--- src/rtl/uart_tx_periph_pkg.sv ---
// Shared bus encodings, UART register offsets, STATUS bit indices and TX FSM states.
package uart_tx_periph_pkg;

    localparam logic [1:0] MODE_IDLE  = 2'b00;
    localparam logic [1:0] MODE_READ  = 2'b01;
    localparam logic [1:0] MODE_WRITE = 2'b10;

    localparam logic [1:0] REQW_B = 2'b00;
    localparam logic [1:0] REQW_H = 2'b01;
    localparam logic [1:0] REQW_W = 2'b10;

    localparam logic [3:0] UART_DATA   = 4'h0;
    localparam logic [3:0] UART_STATUS = 4'h4;
    localparam logic [3:0] UART_DIV    = 4'h8;
    localparam logic [3:0] UART_CTRL   = 4'hC;

    localparam int unsigned STAT_BUSY      = 0;
    localparam int unsigned STAT_FULL      = 1;
    localparam int unsigned STAT_EMPTY     = 2;
    localparam int unsigned STAT_OVERRUN   = 3;
    localparam int unsigned STAT_LEVEL_LSB = 4;

    typedef enum logic [1:0] {
        TX_IDLE,
        TX_START,
        TX_DATA,
        TX_STOP
    } tx_state_t;

    function automatic logic [3:0] sat_nibble(input logic [31:0] v);
        return (v > 32'd15) ? 4'hF : v[3:0];
    endfunction

endpackage

--- src/rtl/uart_tx_periph_sync_fifo.sv ---
// Synchronous FIFO with occupancy count; a push while full is accepted only if a pop frees a slot.
module sync_fifo #(
    parameter int unsigned WIDTH = 8,
    parameter int unsigned DEPTH = 8
) (
    input  logic                       clk,
    input  logic                       reset,
    input  logic                       push,
    input  logic [WIDTH-1:0]           push_data,
    input  logic                       pop,
    output logic [WIDTH-1:0]           pop_data,
    output logic                       full,
    output logic                       empty,
    output logic [$clog2(DEPTH):0]     level
);
    localparam int unsigned AW = $clog2(DEPTH);
    localparam logic [AW:0] FULL_COUNT = (AW + 1)'(DEPTH);

    logic [WIDTH-1:0] mem [DEPTH];
    logic [AW-1:0]    wr_ptr;
    logic [AW-1:0]    rd_ptr;
    logic [AW:0]      count;
    logic             do_push;
    logic             do_pop;

    assign full     = (count == FULL_COUNT);
    assign empty    = (count == '0);
    assign level    = count;
    assign pop_data = mem[rd_ptr];
    assign do_pop   = pop && !empty;
    assign do_push  = push && (!full || do_pop);

    always_ff @(posedge clk) begin
        if (do_push) begin
            mem[wr_ptr] <= push_data;
        end
    end

    always_ff @(posedge clk) begin
        if (reset) begin
            wr_ptr <= '0;
            rd_ptr <= '0;
            count  <= '0;
        end else begin
            if (do_push) begin
                wr_ptr <= wr_ptr + 1'b1;
            end
            if (do_pop) begin
                rd_ptr <= rd_ptr + 1'b1;
            end
            case ({do_push, do_pop})
                2'b10:   count <= count + 1'b1;
                2'b01:   count <= count - 1'b1;
                default: count <= count;
            endcase
        end
    end

endmodule

--- src/rtl/uart_tx_periph.sv ---
// Memory-mapped 8N1 UART transmitter: register file, TX FIFO and bit serialiser.
// Optional interrupt output is enabled by defining UART_TX_IRQ_EN.
module uart_tx_periph
    import uart_tx_periph_pkg::*;
#(
    parameter int unsigned FIFO_DEPTH  = 8,
    parameter int unsigned DEFAULT_DIV = 434
) (
    input  logic        clk,
    input  logic        reset,
    input  logic        select,
    input  logic [31:0] address,
    input  logic [31:0] write_data,
    input  logic [1:0]  reqw,
    input  logic [1:0]  mode,
    input  logic        reqs,
    output logic [31:0] read_data,
    output logic        txd,
    output logic        irq
);
    localparam int unsigned LW = $clog2(FIFO_DEPTH) + 1;
    localparam logic [15:0] DIV_RESET = (DEFAULT_DIV == 0) ? 16'd1 : 16'(DEFAULT_DIV);

    logic [3:0]    offset;
    logic          wr_en;
    logic          push;
    logic          pop;
    logic [7:0]    pop_data;
    logic          full;
    logic          empty;
    logic [LW-1:0] level;
    logic [15:0]   div_reg;
    logic          enable;
    logic          overrun;
    logic          ctrl_irq_en;
    logic          busy;

    tx_state_t   state, state_n;
    logic [15:0] bit_cnt, bit_cnt_n;
    logic [15:0] bit_div, bit_div_n;
    logic [2:0]  bit_idx, bit_idx_n;
    logic [7:0]  shift, shift_n;
    logic        bit_done;

    logic unused_bus;
    assign unused_bus = ^{address[31:4], write_data[31:16], reqw, reqs};

    assign offset = address[3:0];
    assign wr_en  = select && (mode == MODE_WRITE) && (address[1:0] == 2'b00);
    assign push   = wr_en && (offset == UART_DATA);
    assign busy   = (state != TX_IDLE);

    sync_fifo #(
        .WIDTH (8),
        .DEPTH (FIFO_DEPTH)
    ) u_fifo (
        .clk       (clk),
        .reset     (reset),
        .push      (push),
        .push_data (write_data[7:0]),
        .pop       (pop),
        .pop_data  (pop_data),
        .full      (full),
        .empty     (empty),
        .level     (level)
    );

    always_ff @(posedge clk) begin
        if (reset) begin
            div_reg <= DIV_RESET;
            enable  <= 1'b1;
            overrun <= 1'b0;
        end else begin
            if (wr_en) begin
                case (offset)
                    UART_STATUS: if (write_data[STAT_OVERRUN]) overrun <= 1'b0;
                    UART_DIV:    div_reg <= (write_data[15:0] == '0) ? 16'd1 : write_data[15:0];
                    UART_CTRL:   enable  <= write_data[0];
                    default:     ;
                endcase
            end
            if (push && full && !pop) begin
                overrun <= 1'b1;
            end
        end
    end

`ifdef UART_TX_IRQ_EN
    logic irq_en;
    logic irq_en_n;
    logic irq_q;

    assign irq_en_n = (wr_en && (offset == UART_CTRL)) ? write_data[1] : irq_en;

    // A push in the current cycle suppresses irq immediately rather than one cycle late.
    always_ff @(posedge clk) begin
        if (reset) begin
            irq_en <= 1'b0;
            irq_q  <= 1'b0;
        end else begin
            irq_en <= irq_en_n;
            irq_q  <= irq_en_n && empty && !busy && !push;
        end
    end

    assign ctrl_irq_en = irq_en;
    assign irq         = irq_q;
`else
    assign ctrl_irq_en = 1'b0;
    assign irq         = 1'b0;
`endif

    always_ff @(posedge clk) begin
        if (reset) begin
            state   <= TX_IDLE;
            bit_cnt <= '0;
            bit_div <= DIV_RESET;
            bit_idx <= '0;
            shift   <= '0;
        end else begin
            state   <= state_n;
            bit_cnt <= bit_cnt_n;
            bit_div <= bit_div_n;
            bit_idx <= bit_idx_n;
            shift   <= shift_n;
        end
    end

    // bit_div is resampled from DIV only at bit boundaries so a divisor write never stretches a bit.
    assign bit_done = (bit_cnt == bit_div - 16'd1);

    always_comb begin
        state_n   = state;
        bit_cnt_n = bit_cnt;
        bit_div_n = bit_div;
        bit_idx_n = bit_idx;
        shift_n   = shift;
        pop       = 1'b0;
        case (state)
            TX_IDLE: begin
                if (enable && !empty) begin
                    pop       = 1'b1;
                    shift_n   = pop_data;
                    bit_cnt_n = '0;
                    bit_div_n = div_reg;
                    state_n   = TX_START;
                end
            end
            TX_START: begin
                if (bit_done) begin
                    bit_cnt_n = '0;
                    bit_div_n = div_reg;
                    bit_idx_n = '0;
                    state_n   = TX_DATA;
                end else begin
                    bit_cnt_n = bit_cnt + 16'd1;
                end
            end
            TX_DATA: begin
                if (bit_done) begin
                    bit_cnt_n = '0;
                    bit_div_n = div_reg;
                    shift_n   = {1'b0, shift[7:1]};
                    bit_idx_n = bit_idx + 3'd1;
                    if (bit_idx == 3'd7) begin
                        state_n = TX_STOP;
                    end
                end else begin
                    bit_cnt_n = bit_cnt + 16'd1;
                end
            end
            TX_STOP: begin
                if (bit_done) begin
                    bit_cnt_n = '0;
                    state_n   = TX_IDLE;
                end else begin
                    bit_cnt_n = bit_cnt + 16'd1;
                end
            end
            default: state_n = TX_IDLE;
        endcase
    end

    always_comb begin
        case (state)
            TX_START: txd = 1'b0;
            TX_DATA:  txd = shift[0];
            default:  txd = 1'b1;
        endcase
    end

    always_comb begin
        read_data = '0;
        if (select && (mode == MODE_READ)) begin
            case (offset)
                UART_STATUS: begin
                    read_data[STAT_BUSY]    = busy;
                    read_data[STAT_FULL]    = full;
                    read_data[STAT_EMPTY]   = empty;
                    read_data[STAT_OVERRUN] = overrun;
                    read_data[STAT_LEVEL_LSB +: 4] = sat_nibble(32'(level));
                end
                UART_DIV:  read_data[15:0] = div_reg;
                UART_CTRL: read_data[1:0]  = {ctrl_irq_en, enable};
                default:   read_data = '0;
            endcase
        end
    end

endmodule
--- config.mk ---
export PLATFORM = ihp-sg13g2
export DESIGN_NAME = uart_tx_periph
export DESIGN_NICKNAME = d
export VERILOG_FILES = /design/src/rtl/uart_tx_periph_pkg.sv /design/src/rtl/uart_tx_periph_sync_fifo.sv /design/src/rtl/uart_tx_periph.sv
export SDC_FILE = /design/constraint.sdc
export NUM_CORES = 1
export LEC_CHECK = 0
export BUFFER_PORTS_ARGS = -buffer_cell sg13g2_buf_2
export CORE_MARGIN = 20
export CORE_UTILIZATION = 50
export CTS_CLUSTER_DIAMETER = 100
export CTS_CLUSTER_SIZE = 4
export DETAILED_ROUTE_END_ITERATION = 16
export GPL_TIMING_DRIVEN = 0
export PLACE_DENSITY = 0.76
export SLEW_MARGIN = 10
export SYNTH_ARGS = -nofsm -noshare
export SYNTH_HDL_FRONTEND = slang
export SYNTH_HIERARCHICAL = 1
export SYNTH_SLANG_ARGS = --single-unit
--- constraint.sdc ---
create_clock -name clk -period 2.3 [get_ports clk]
set_input_delay 0.46 -clock clk [delete_from_list [all_inputs] [get_ports clk]]
set_output_delay 0.46 -clock clk [all_outputs]
set_load 0.03 [all_outputs]
# Yosys cells after proc, flatten, opt, wreduce, memory -nomap -nowiden
# Memories as Yosys holds them, arrays and structs flattened. A register that Yosys moved wholly into a read port is not among the register bits.
# Index checks and enable logic that the tools add are counted.
# W data, S select, Z words.
# word_totals
reg_bits	73
mem_bits_rw	64
inputBits	72
out_inout_bits	34
elab_cells	108
mem_count	1
# memory_table
name	depth	word_bits	rd	rd_ports_with_merged_regs	write_ports	line_no	text
u_fifo.mem	8	8	1	1	1	uart_tx_periph_sync_fifo.sv:19	logic [WIDTH-1:0] mem [DEPTH];
# classes
add_sub_neg	7
eq_ne	19
mux	35
reduce_logical	35
# ops
cell	count
$mux W16	6
$pmux W16 S2	2
$mux W8	3
$add A16 B1 Y16 const B	1
$eq A16 B16 Y1	1
$logic_not A16 Y1	1
$pmux W8 S2	1
$reduce_bool A2 Y1	8
$sub A16 B1 Y16 const B	1
$eq A4 B4 Y1 const B	3
$mux W3	4
$pmux W6 S2	1
$reduce_and A3 Y1	4
$mux W2	5
$ne A2 B2 Y1 const B	5
$add A3 B1 Y3 const B	3
$logic_and A1 B1 Y1	9
$eq A2 B2 Y1 const B	4
$logic_not A4 Y1	2
$mux W1	8
$pmux W2 S4	1
$pmux W4 S2	1
$eq A2 B1 Y1 const B	3
$pmux W2 S3	1
other kinds (14)	18

# Logic depth before layout (Yosys ltp)
# Gate-level depths: netlist of run 1.
# depth
word_depth	10
depth_mapped	11
mapped_depth_nobuf	9

# By module
# The synthesis of run 1 kept the hierarchy.
# by_module_without_submodules
module	n_inst	cells_each	area_each_um2	seq_area_each_um2
uart_tx_periph	1	478	7349.6	3086.3
sync_fifo	1	250	6633.4	3772.1

# Least setup slack after synthesis of run 1
# Ideal clock, no wire load.
# synth_timing
path_kind	input to output
startpoint	in address[2]
endpoint	out read_data[0]
t_arrival_ns	1.397
required_time_ns	1.840
slack_ns	0.443
cell_stages	5
n_path_buf	1
cell_sequence	buf_1 > inv_1 > nor4_1 > a22oi_1 > a21oi_1
# synth_via
elab_chain_cells	3
word_cells_on_any_way	5
classes_between	eq/ne (3); mux (2)
# synth_lines
element	line_no	text
from (decl)	uart_tx_periph.sv:12	input logic [31:0] address,
$eq A4 B4 Y1 / $eq A4 B3 Y1 (equally long branches)	uart_tx_periph.sv:195	case (offset)
$pmux W2 S3 *	uart_tx_periph.sv:195	
$mux W16 *	uart_tx_periph.sv:194	if (select && (mode == MODE_READ)) begin
to (decl)	uart_tx_periph.sv:17	output logic [31:0] read_data,
# Every way passes the cells marked *; elsewhere a longest branch is shown, timed or not.

# Worst setup path after layout of run 1
# layout_timing
startpoint	reg bit_div[1]
endpoint	reg bit_div[11]
# layout_via
elab_chain_cells	4
# layout_lines
element	line_no	text
from (decl)	uart_tx_periph.sv:40	logic [15:0] bit_div, bit_div_n;
from (signal assigned)	uart_tx_periph.sv:123	bit_div <= bit_div_n;
$sub A16 B1 Y16	uart_tx_periph.sv:130	assign bit_done = (bit_cnt == bit_div - 16'd1);
$eq A16 B16 Y1	uart_tx_periph.sv:130	
$ne A2 B1 Y1 (no line)	-	
$reduce_and A3 Y1 (no line)	-	
# No other way between the ends.
# A chain may end at the register's enable or synchronous reset.

==> run_summary.xml, run 1 <==
<?xml version="1.0" encoding="UTF-8"?>
<metrics>
  <group name="drt">
    <metric name="vias" unit="">5793</metric>
    <metric name="wl_per_cell" unit="um">24.8</metric>
    <metric name="ant_nets" unit="">0</metric>
    <metric name="route.layer.metal2.wl" unit="um">14000</metric>
    <metric name="drt_iter0_markers" unit="">312</metric>
    <metric name="drt-pass1-iter-count" unit="">4</metric>
    <metric name="route.detailed.vias_per_inst" unit="">5.64</metric>
    <metric name="routed.top_layer" unit="">Metal5</metric>
    <metric name="wirelength" unit="um">25400</metric>
    <metric name="wl_metal3" unit="um">9880</metric>
    <metric name="detail_route.drc_violations" unit="">0</metric>
    <metric name="detailroute.wirelength.metal4" unit="um">1520</metric>
  </group>
  <group name="grt">
    <metric name="grt_total_usage" unit="%">8.02</metric>
    <metric name="grt_pass1_vias" unit="">5891</metric>
    <metric name="grt_antenna_before_repair" unit="">0</metric>
    <metric name="largest_net_degree_at_the_start_of_global_routing" unit="">17</metric>
    <metric name="global_route.overflow_total" unit="">0</metric>
    <metric name="grt_first_pass_wirelength" unit="um">39100</metric>
  </group>
  <group name="power_and_ir_drop">
    <metric name="ir_worst_vdd" unit="mV">4.06</metric>
    <metric name="post-layout-total-power" unit="mW">6.48</metric>
    <metric name="power-per-cell-area" unit="nW/um^2">372</metric>
    <metric name="leakage" unit="nW">723</metric>
  </group>
  <group name="die">
    <metric name="die_area" unit="sq um">42900</metric>
    <metric name="core_area" unit="sq um">27200</metric>
    <metric name="floorplan.rows" unit="">43</metric>
    <metric name="die_x" unit="um">207</metric>
    <metric name="start_util" unit="%">51.5</metric>
    <metric name="die_h" unit="um">207</metric>
    <metric name="nWellTaps" unit="">0</metric>
    <metric name="io_pins" unit="">106</metric>
  </group>
  <group name="yosys">
    <metric name="postSynthCellCount" unit="">728</metric>
    <metric name="post-synth-top-count-cell" unit="">dfrbpq_1</metric>
    <metric name="post_synth.cell_area_avg" unit="sq um">19.2</metric>
    <metric name="ys_ff_latch" unit="">140</metric>
    <metric name="synth.distinct_cells" unit="">40</metric>
    <metric name="synth-main-ff-cell" unit="">dfrbpq_1</metric>
    <metric name="yosys_warnings" unit="">4</metric>
    <metric name="synth.yosys.seq_area_share" unit="%">49.0</metric>
    <metric name="synth.top_cells.by_count" unit="">140 x dfrbpq_1, 98 x mux2_1, 53 x nand2_1, 49 x buf_1, 40 x nor2b_1</metric>
    <metric name="top_cells_by_area_synth" unit="">dfrbpq_1 49%, mux2_1 13%, mux4_1 4.4%, nand2_1 2.8%, nor2b_1 2.6%</metric>
    <metric name="synth.top_cell.area_share" unit="%">49.0</metric>
    <metric name="post_synth_instance_area" unit="sq um">14000</metric>
    <metric name="cell_type_with_the_largest_total_area_after_synthesis" unit="">dfrbpq_1</metric>
  </group>
  <group name="setup_path">
    <metric name="terminus_of_the_critical_flop_to_flop_path" unit="">bit_div[11]</metric>
    <metric name="arrival" unit="ps">2360</metric>
    <metric name="critical_path_endpoint_category" unit="">flop</metric>
    <metric name="ff2ff_path_depth" unit="">13</metric>
    <metric name="critical_path_class" unit="">reg -&gt; reg</metric>
    <metric name="worst-endpoint-required" unit="ps">2550</metric>
    <metric name="worstPathMaxFanout" unit="">8</metric>
    <metric name="rrSetupSlack" unit="ps">190</metric>
    <metric name="setup.worst_path.start_class" unit="">flop</metric>
    <metric name="timing.rr.start" unit="">bit_div[1]</metric>
  </group>
  <group name="final_layout">
    <metric name="fillerInstances" unit="">1319</metric>
    <metric name="largest_register_ffs" unit="">64</metric>
    <metric name="drive_above_1_share" unit="%">13.2</metric>
    <metric name="layout.core_utilization" unit="%">64.1</metric>
    <metric name="multi_input_gate_area" unit="sq um">6200</metric>
    <metric name="p_r_area_growth_vs_syn" unit="%">24.4</metric>
    <metric name="n_diodes" unit="">0</metric>
    <metric name="finalNetCount" unit="">1089</metric>
    <metric name="ff_latch_area" unit="sq um">6860</metric>
    <metric name="max_flop_register" unit="">u_fifo/mem</metric>
    <metric name="final_area" unit="sq um">17400</metric>
  </group>
  <group name="clock_tree">
    <metric name="cts_inserted_buffers" unit="">49</metric>
    <metric name="clock_tree.root_cell" unit="">buf_8</metric>
    <metric name="cts.htree.levels" unit="">5</metric>
    <metric name="clock_tree_from_tritoncts" unit="">done</metric>
    <metric name="insertion_delay" unit="ps">370</metric>
    <metric name="cts.path.max_buffers" unit="">3</metric>
    <metric name="cts.sink_count" unit="">140</metric>
    <metric name="clk_pin_slew_worst_paths" unit="ps">30</metric>
    <metric name="cts_hold_repair.buffers" unit="">0</metric>
  </group>
  <group name="timing">
    <metric name="final_worst_setup_slack" unit="ps">191</metric>
    <metric name="achievable-frequency" unit="MHz">474</metric>
    <metric name="worst_slew_pin_slew" unit="ps">527</metric>
    <metric name="timing.final.max_slew_violations" unit="">0</metric>
    <metric name="finalHoldViolations" unit="">0</metric>
    <metric name="post-route-min-period" unit="ps">2110</metric>
    <metric name="period_share" unit="%">91.7</metric>
    <metric name="number_of_max_fanout_violations_in_the_final_report" unit="">1</metric>
    <metric name="setup_repair_after_global_routing_missed_its_margin" unit="">no</metric>
    <metric name="skew" unit="ps">7.50</metric>
    <metric name="timing.final.setup_violations" unit="">0</metric>
    <metric name="slew_headroom" unit="%">79.0</metric>
    <metric name="fin_hold_ws" unit="ps">276</metric>
  </group>
  <group name="outcome">
    <metric name="status" unit="">finished, violations left</metric>
    <metric name="violated_checks" unit="">max-fanout violations</metric>
  </group>
  <group name="hold_path">
    <metric name="worstHoldStart" unit="">write_data[11]</metric>
    <metric name="whs_path_depth" unit="">3</metric>
    <metric name="worst_case_hold_path_end_point" unit="">div_reg[11]</metric>
    <metric name="worst_hold_path_type" unit="">in -&gt; reg</metric>
  </group>
  <group name="placement">
    <metric name="count_of_buffers_inserted_at_the_top_level_ports" unit="">40</metric>
    <metric name="place.gp.congestion" unit="">0.469</metric>
    <metric name="placed_cell_area" unit="sq um">15700</metric>
    <metric name="place_hpwl" unit="um">19300</metric>
    <metric name="dp_slack" unit="ps">-127</metric>
  </group>
  <group name="run">
    <metric name="cap_violations" unit="">0</metric>
  </group>
</metrics>
[per-layer routing]
metal   vias up  GRT usage [%]
Metal1     3093              -
Metal2     2552           20.7
Metal4        4          0.700
Metal5        -              0
Metal3      144           11.8
[worst max-delay path, stage by stage, from the launching register on]
cell and delay (ps):
dfrbpq_1 180, buf_8 80, nor4_2 140, buf_2 140
nand3b_1 140, mux2_1 160, a221oi_1 270, and3_1 210
buf_8 100, a21oi_2 60, buf_8 100, buf_16 70
buf_1 170, mux2_1 170
[cell usage in the layout (no fill, tap or decap), types with 5 or more instances in the layout]
cell type,n
buf_4,9
a21oi_1,26
nand4_1,16
buf_16,19
tielo,17
a22oi_1,13
tiehi,140
dfrbpq_1,140
nand2_1,52
nor2_1,37
buf_1,87
nand3b_1,13
or2_1,13
a221oi_1,13
nor2b_1,39
nor4_1,6
buf_2,47
nor3_1,26
o21ai_1,13
and2_1,16
xor2_1,16
buf_8,41
mux2_1,98
mux4_1,16
xnor2_1,17
or4_1,5
inv_1,32
nor2_2,10
nand3_1,24
[timing repair]
item,in CTS,in global routing
gates resized for setup,1,4
pin swaps,1,4
setup buffers,1,5
setup endpoints to repair,35,72
[cell families after synthesis]
logic type / count (synthesis) / share of synthesized area, %
flip-flops: 140 / 49.0
XOR/XNOR: 33 / 3.43
multiplexers: 114 / 17.1
AND/OR/NAND/NOR: 277 / 18.3
AO/OA/AOI/OAI: 70 / 5.36
buffers and inverters: 91 / 6.62
other: 3 / 0.156
[cell type report]
cell class	instances	area share [%]
clock buffers	49	8.65
flip-flops and latches	140	39.4
clock inverters	12	0.375
repair buffers	84	4.07
tie cells	157	6.55
plain buffers	70	4.63
multi-input cells	494	35.6
inverters	21	0.688
[through the flow]
| step | TNS, ps | cells |
|---|---|---|
| floorplan | 0 | 882 |
| global placement | 0 | 922 |
| detailed placement | -972 | 960 |
| CTS | 0 | 1022 |
| global route | 0 | 1027 |
| finish | 0 | 1027 |
[where the power goes]
group	switching (mW)	total, mW	internal (mW)
Sequential	0.0108	3.32	3.31
Clock	0.885	2.96	2.07
Combinational	0.124	0.201	0.0775
[how the worst max path moves through the flow]
stage / slack [ps] / startpoint / end
after floorplan: 440 / address[2] / read_data[0]
after global placement: 190 / address[0] / read_data[11]
after detailed placement: -130 / bit_div[0] / bit_cnt[14]
after CTS: 4 / bit_div[0] / bit_cnt[14]
after global routing: 4 / mode[1] / read_data[11]
final: 190 / bit_div[1] / bit_div[11]
Power figures use the tool's default switching activity.
==> run 2, diff against run 1 <==
--- a/config.mk
+++ b/config.mk
@@ -12,7 +12,7 @@
 export CTS_CLUSTER_SIZE = 4
 export DETAILED_ROUTE_END_ITERATION = 16
 export GPL_TIMING_DRIVEN = 0
-export PLACE_DENSITY = 0.76
+export PLACE_DENSITY_LB_ADDON = 0.1
 export SLEW_MARGIN = 10
 export SYNTH_ARGS = -nofsm -noshare
 export SYNTH_HDL_FRONTEND = slang
==> constraint.sdc (replaced) <==
create_clock -name clk -period 1.9 [get_ports clk]
set_input_delay 0.38 -clock clk [delete_from_list [all_inputs] [get_ports clk]]
set_output_delay 0.38 -clock clk [all_outputs]
set_load 0.03 [all_outputs]
==> run_summary.xml, run 2 (synthesized netlist as in run 1, its figures left out) <==
<?xml version="1.0" encoding="UTF-8"?>
<metrics>
  <group name="outcome">
    <metric name="status" unit="">finished, violations left</metric>
    <metric name="violated_checks" unit="">max-fanout violations</metric>
  </group>
  <group name="die">
    <metric name="die_x" unit="um">207</metric>
    <metric name="floorplan.rows" unit="">43</metric>
    <metric name="nWellTaps" unit="">0</metric>
    <metric name="core_area" unit="sq um">27200</metric>
    <metric name="io_pins" unit="">106</metric>
    <metric name="die_area" unit="sq um">42900</metric>
    <metric name="start_util" unit="%">51.5</metric>
    <metric name="die_h" unit="um">207</metric>
  </group>
  <group name="setup_path">
    <metric name="worst_path_most_repeated_cell" unit="">buf_8</metric>
    <metric name="setup.worst_path.start_class" unit="">flop</metric>
    <metric name="cp_cell_sequence" unit="">buf_8, nor4_2, buf_8, nand3b_1, mux2_1, a221oi_1, buf_2, buf_1, and3_2, a21oi_2, buf_8, buf_16, buf_16, mux2_1</metric>
    <metric name="worst-endpoint-required" unit="ps">2150</metric>
    <metric name="cpLargestDelayFamily" unit="">buffers and inverters</metric>
    <metric name="timing.rr.start" unit="">bit_div[1]</metric>
    <metric name="critical_path_buf_inv_count" unit="">7</metric>
    <metric name="worstPathMaxFanout" unit="">8</metric>
    <metric name="critical_path_endpoint_category" unit="">flop</metric>
    <metric name="ff2ff_path_depth" unit="">14</metric>
    <metric name="rrSetupSlack" unit="ps">4</metric>
    <metric name="critical-path-max-stage-delay" unit="ps">180</metric>
    <metric name="arrival" unit="ps">2140</metric>
    <metric name="terminus_of_the_critical_flop_to_flop_path" unit="">bit_div[14]</metric>
    <metric name="critical_path_class" unit="">reg -&gt; reg</metric>
    <metric name="cpMaxStageDelayCell" unit="">dfrbpq_2</metric>
  </group>
  <group name="placement">
    <metric name="count_of_buffers_inserted_at_the_top_level_ports" unit="">40</metric>
    <metric name="place_hpwl" unit="um">20300</metric>
    <metric name="placedCellCount" unit="">961</metric>
    <metric name="dp_slack" unit="ps">-632</metric>
    <metric name="placed_cell_area" unit="sq um">15700</metric>
    <metric name="place.gp.congestion" unit="">0.476</metric>
  </group>
  <group name="grt">
    <metric name="grtUsagemetal2" unit="%">23.1</metric>
    <metric name="global_route.overflow_total" unit="">0</metric>
    <metric name="largest_net_degree_at_the_start_of_global_routing" unit="">17</metric>
    <metric name="grt_pass1_vias" unit="">6096</metric>
    <metric name="grt_most_used_layer" unit="">Metal2</metric>
    <metric name="grt_total_usage" unit="%">8.43</metric>
    <metric name="grt_antenna_before_repair" unit="">0</metric>
    <metric name="grt_metal3_use" unit="%">11.7</metric>
    <metric name="grt_first_pass_wirelength" unit="um">41500</metric>
    <metric name="use_metal4" unit="%">0.209</metric>
  </group>
  <group name="final_layout">
    <metric name="multi_input_gate_area" unit="sq um">6220</metric>
    <metric name="fillerInstances" unit="">1262</metric>
    <metric name="layout_commonest_cell" unit="">tiehi</metric>
    <metric name="final_area" unit="sq um">17800</metric>
    <metric name="ff_latch_area" unit="sq um">6860</metric>
    <metric name="instances_no_fill" unit="">1049</metric>
    <metric name="p_r_area_growth_vs_syn" unit="%">27.0</metric>
    <metric name="mostFrequentLayoutCells" unit="">140 x tiehi, 137 x dfrbpq_1, 98 x mux2_1</metric>
    <metric name="finalNetCount" unit="">1111</metric>
    <metric name="n_diodes" unit="">0</metric>
    <metric name="layout.core_utilization" unit="%">65.4</metric>
    <metric name="max_flop_register" unit="">u_fifo/mem</metric>
    <metric name="drive_above_1_share" unit="%">15.0</metric>
    <metric name="largest_register_ffs" unit="">64</metric>
  </group>
  <group name="power_and_ir_drop">
    <metric name="ir_worst_vdd" unit="mV">6.79</metric>
    <metric name="power-per-cell-area" unit="nW/um^2">443</metric>
    <metric name="post-layout-total-power" unit="mW">7.87</metric>
    <metric name="leakage" unit="nW">713</metric>
  </group>
  <group name="clock_tree">
    <metric name="cts.path.max_buffers" unit="">3</metric>
    <metric name="cts_inserted_buffers" unit="">49</metric>
    <metric name="insertion_delay" unit="ps">370</metric>
    <metric name="clk_pin_slew_worst_paths" unit="ps">30</metric>
    <metric name="cts.sink_count" unit="">140</metric>
    <metric name="clock_tree_from_tritoncts" unit="">done</metric>
    <metric name="clock_tree.root_cell" unit="">buf_8</metric>
    <metric name="cts_hold_repair.buffers" unit="">0</metric>
    <metric name="cts.htree.levels" unit="">5</metric>
  </group>
  <group name="timing">
    <metric name="skew" unit="ps">8.58</metric>
    <metric name="finalHoldViolations" unit="">0</metric>
    <metric name="timing.final.setup_violations" unit="">0</metric>
    <metric name="number_of_max_fanout_violations_in_the_final_report" unit="">1</metric>
    <metric name="final_worst_setup_slack" unit="ps">3.73</metric>
    <metric name="post-route-min-period" unit="ps">1900</metric>
    <metric name="period_share" unit="%">99.8</metric>
    <metric name="timing.final.max_slew_violations" unit="">0</metric>
    <metric name="slew_headroom" unit="%">82.6</metric>
    <metric name="worst_slew_pin_slew" unit="ps">436</metric>
    <metric name="achievable-frequency" unit="MHz">527</metric>
    <metric name="setup_repair_after_global_routing_missed_its_margin" unit="">yes</metric>
  </group>
  <group name="drt">
    <metric name="wirelength" unit="um">26900</metric>
    <metric name="drt-pass1-iter-count" unit="">4</metric>
    <metric name="wl_per_cell" unit="um">25.7</metric>
    <metric name="ant_nets" unit="">0</metric>
    <metric name="route.detailed.vias_per_inst" unit="">5.78</metric>
    <metric name="drt_iter0_markers" unit="">333</metric>
    <metric name="detail_route.drc_violations" unit="">0</metric>
    <metric name="vias" unit="">6065</metric>
  </group>
  <group name="run">
    <metric name="cap_violations" unit="">0</metric>
  </group>
  <group name="hold_path">
    <metric name="worst_hold_path_type" unit="">in -&gt; reg</metric>
    <metric name="whs_path_depth" unit="">3</metric>
    <metric name="worst_case_hold_path_end_point" unit="">div_reg[9]</metric>
    <metric name="worstHoldStart" unit="">write_data[9]</metric>
  </group>
</metrics>
-- run 2: changes by cell type in the layout (fill, tap and decap cells not counted), moves of 2 or more --
cell / delta
buf_4: +3
buf_16: +2
buf_1: +9
buf_8: +4
nor3_2: +2
nor3_1: -2
dfrbpq_2: +3
dfrbpq_1: -3
buf_2: +4
-- run 2: area by class of cell --
cell class	instances	area share, %
flip-flops and latches	140	38.7
multi-input cells	494	35.0
clock buffers	49	8.47
tie cells	157	6.42
repair buffers	109	6.06
plain buffers	67	4.32
inverters	21	0.674
clock inverters	12	0.368
-- run 2: report_power, final --
group	internal [mW]	switching (mW)
clock	2.51	1.08
sequential	4.00	0.0128
combinational	0.101	0.155
-- run 2: worst max path at each step --
stage | startpoint | end | slack (ps) | cells past startpoint
after floorplan | bit_div[0] | bit_div[12] | 160 | 11
after global placement | bit_div[0] | bit_cnt[15] | -150 | 10
after detailed placement | u_fifo/level[0] | u_fifo/mem[3][0] | -630 | 15
after CTS | bit_div[1] | bit_cnt[12] | -20 | 14
after global routing | bit_div[0] | bit_cnt[12] | -130 | 14
final | bit_div[1] | bit_div[14] | 4 | 14
-- run 2: tightest hold or removal path: cells and delay by family --
kind | cells | cell delay (ps)
compound gates | 1 | 50
buf+inv | 1 | 60
simple gates | 1 | 30
-- run 2: repair_timing --
item / 4_1_cts / 5_1_grt
setup buffers: 14 / 19
endpoints found under the setup margin: 119 / 98
gates resized for setup: 19 / 28
pin swaps: 14 / 17
-- run 2: per-stage QoR --
step                hold WS, ps  TNS [ps]
floorplan                   274         0
CTS                         178      -138
finish                      198         0
global route                183     -2960
detailed placement          301    -37480
global placement            283     -2690
-- run 2: per-layer routing --
layer,part of all wire (%),wire (um)
Metal2,58,15600
Metal3,38,10100
Metal4,4.2,1130
Metal5,0.11,30
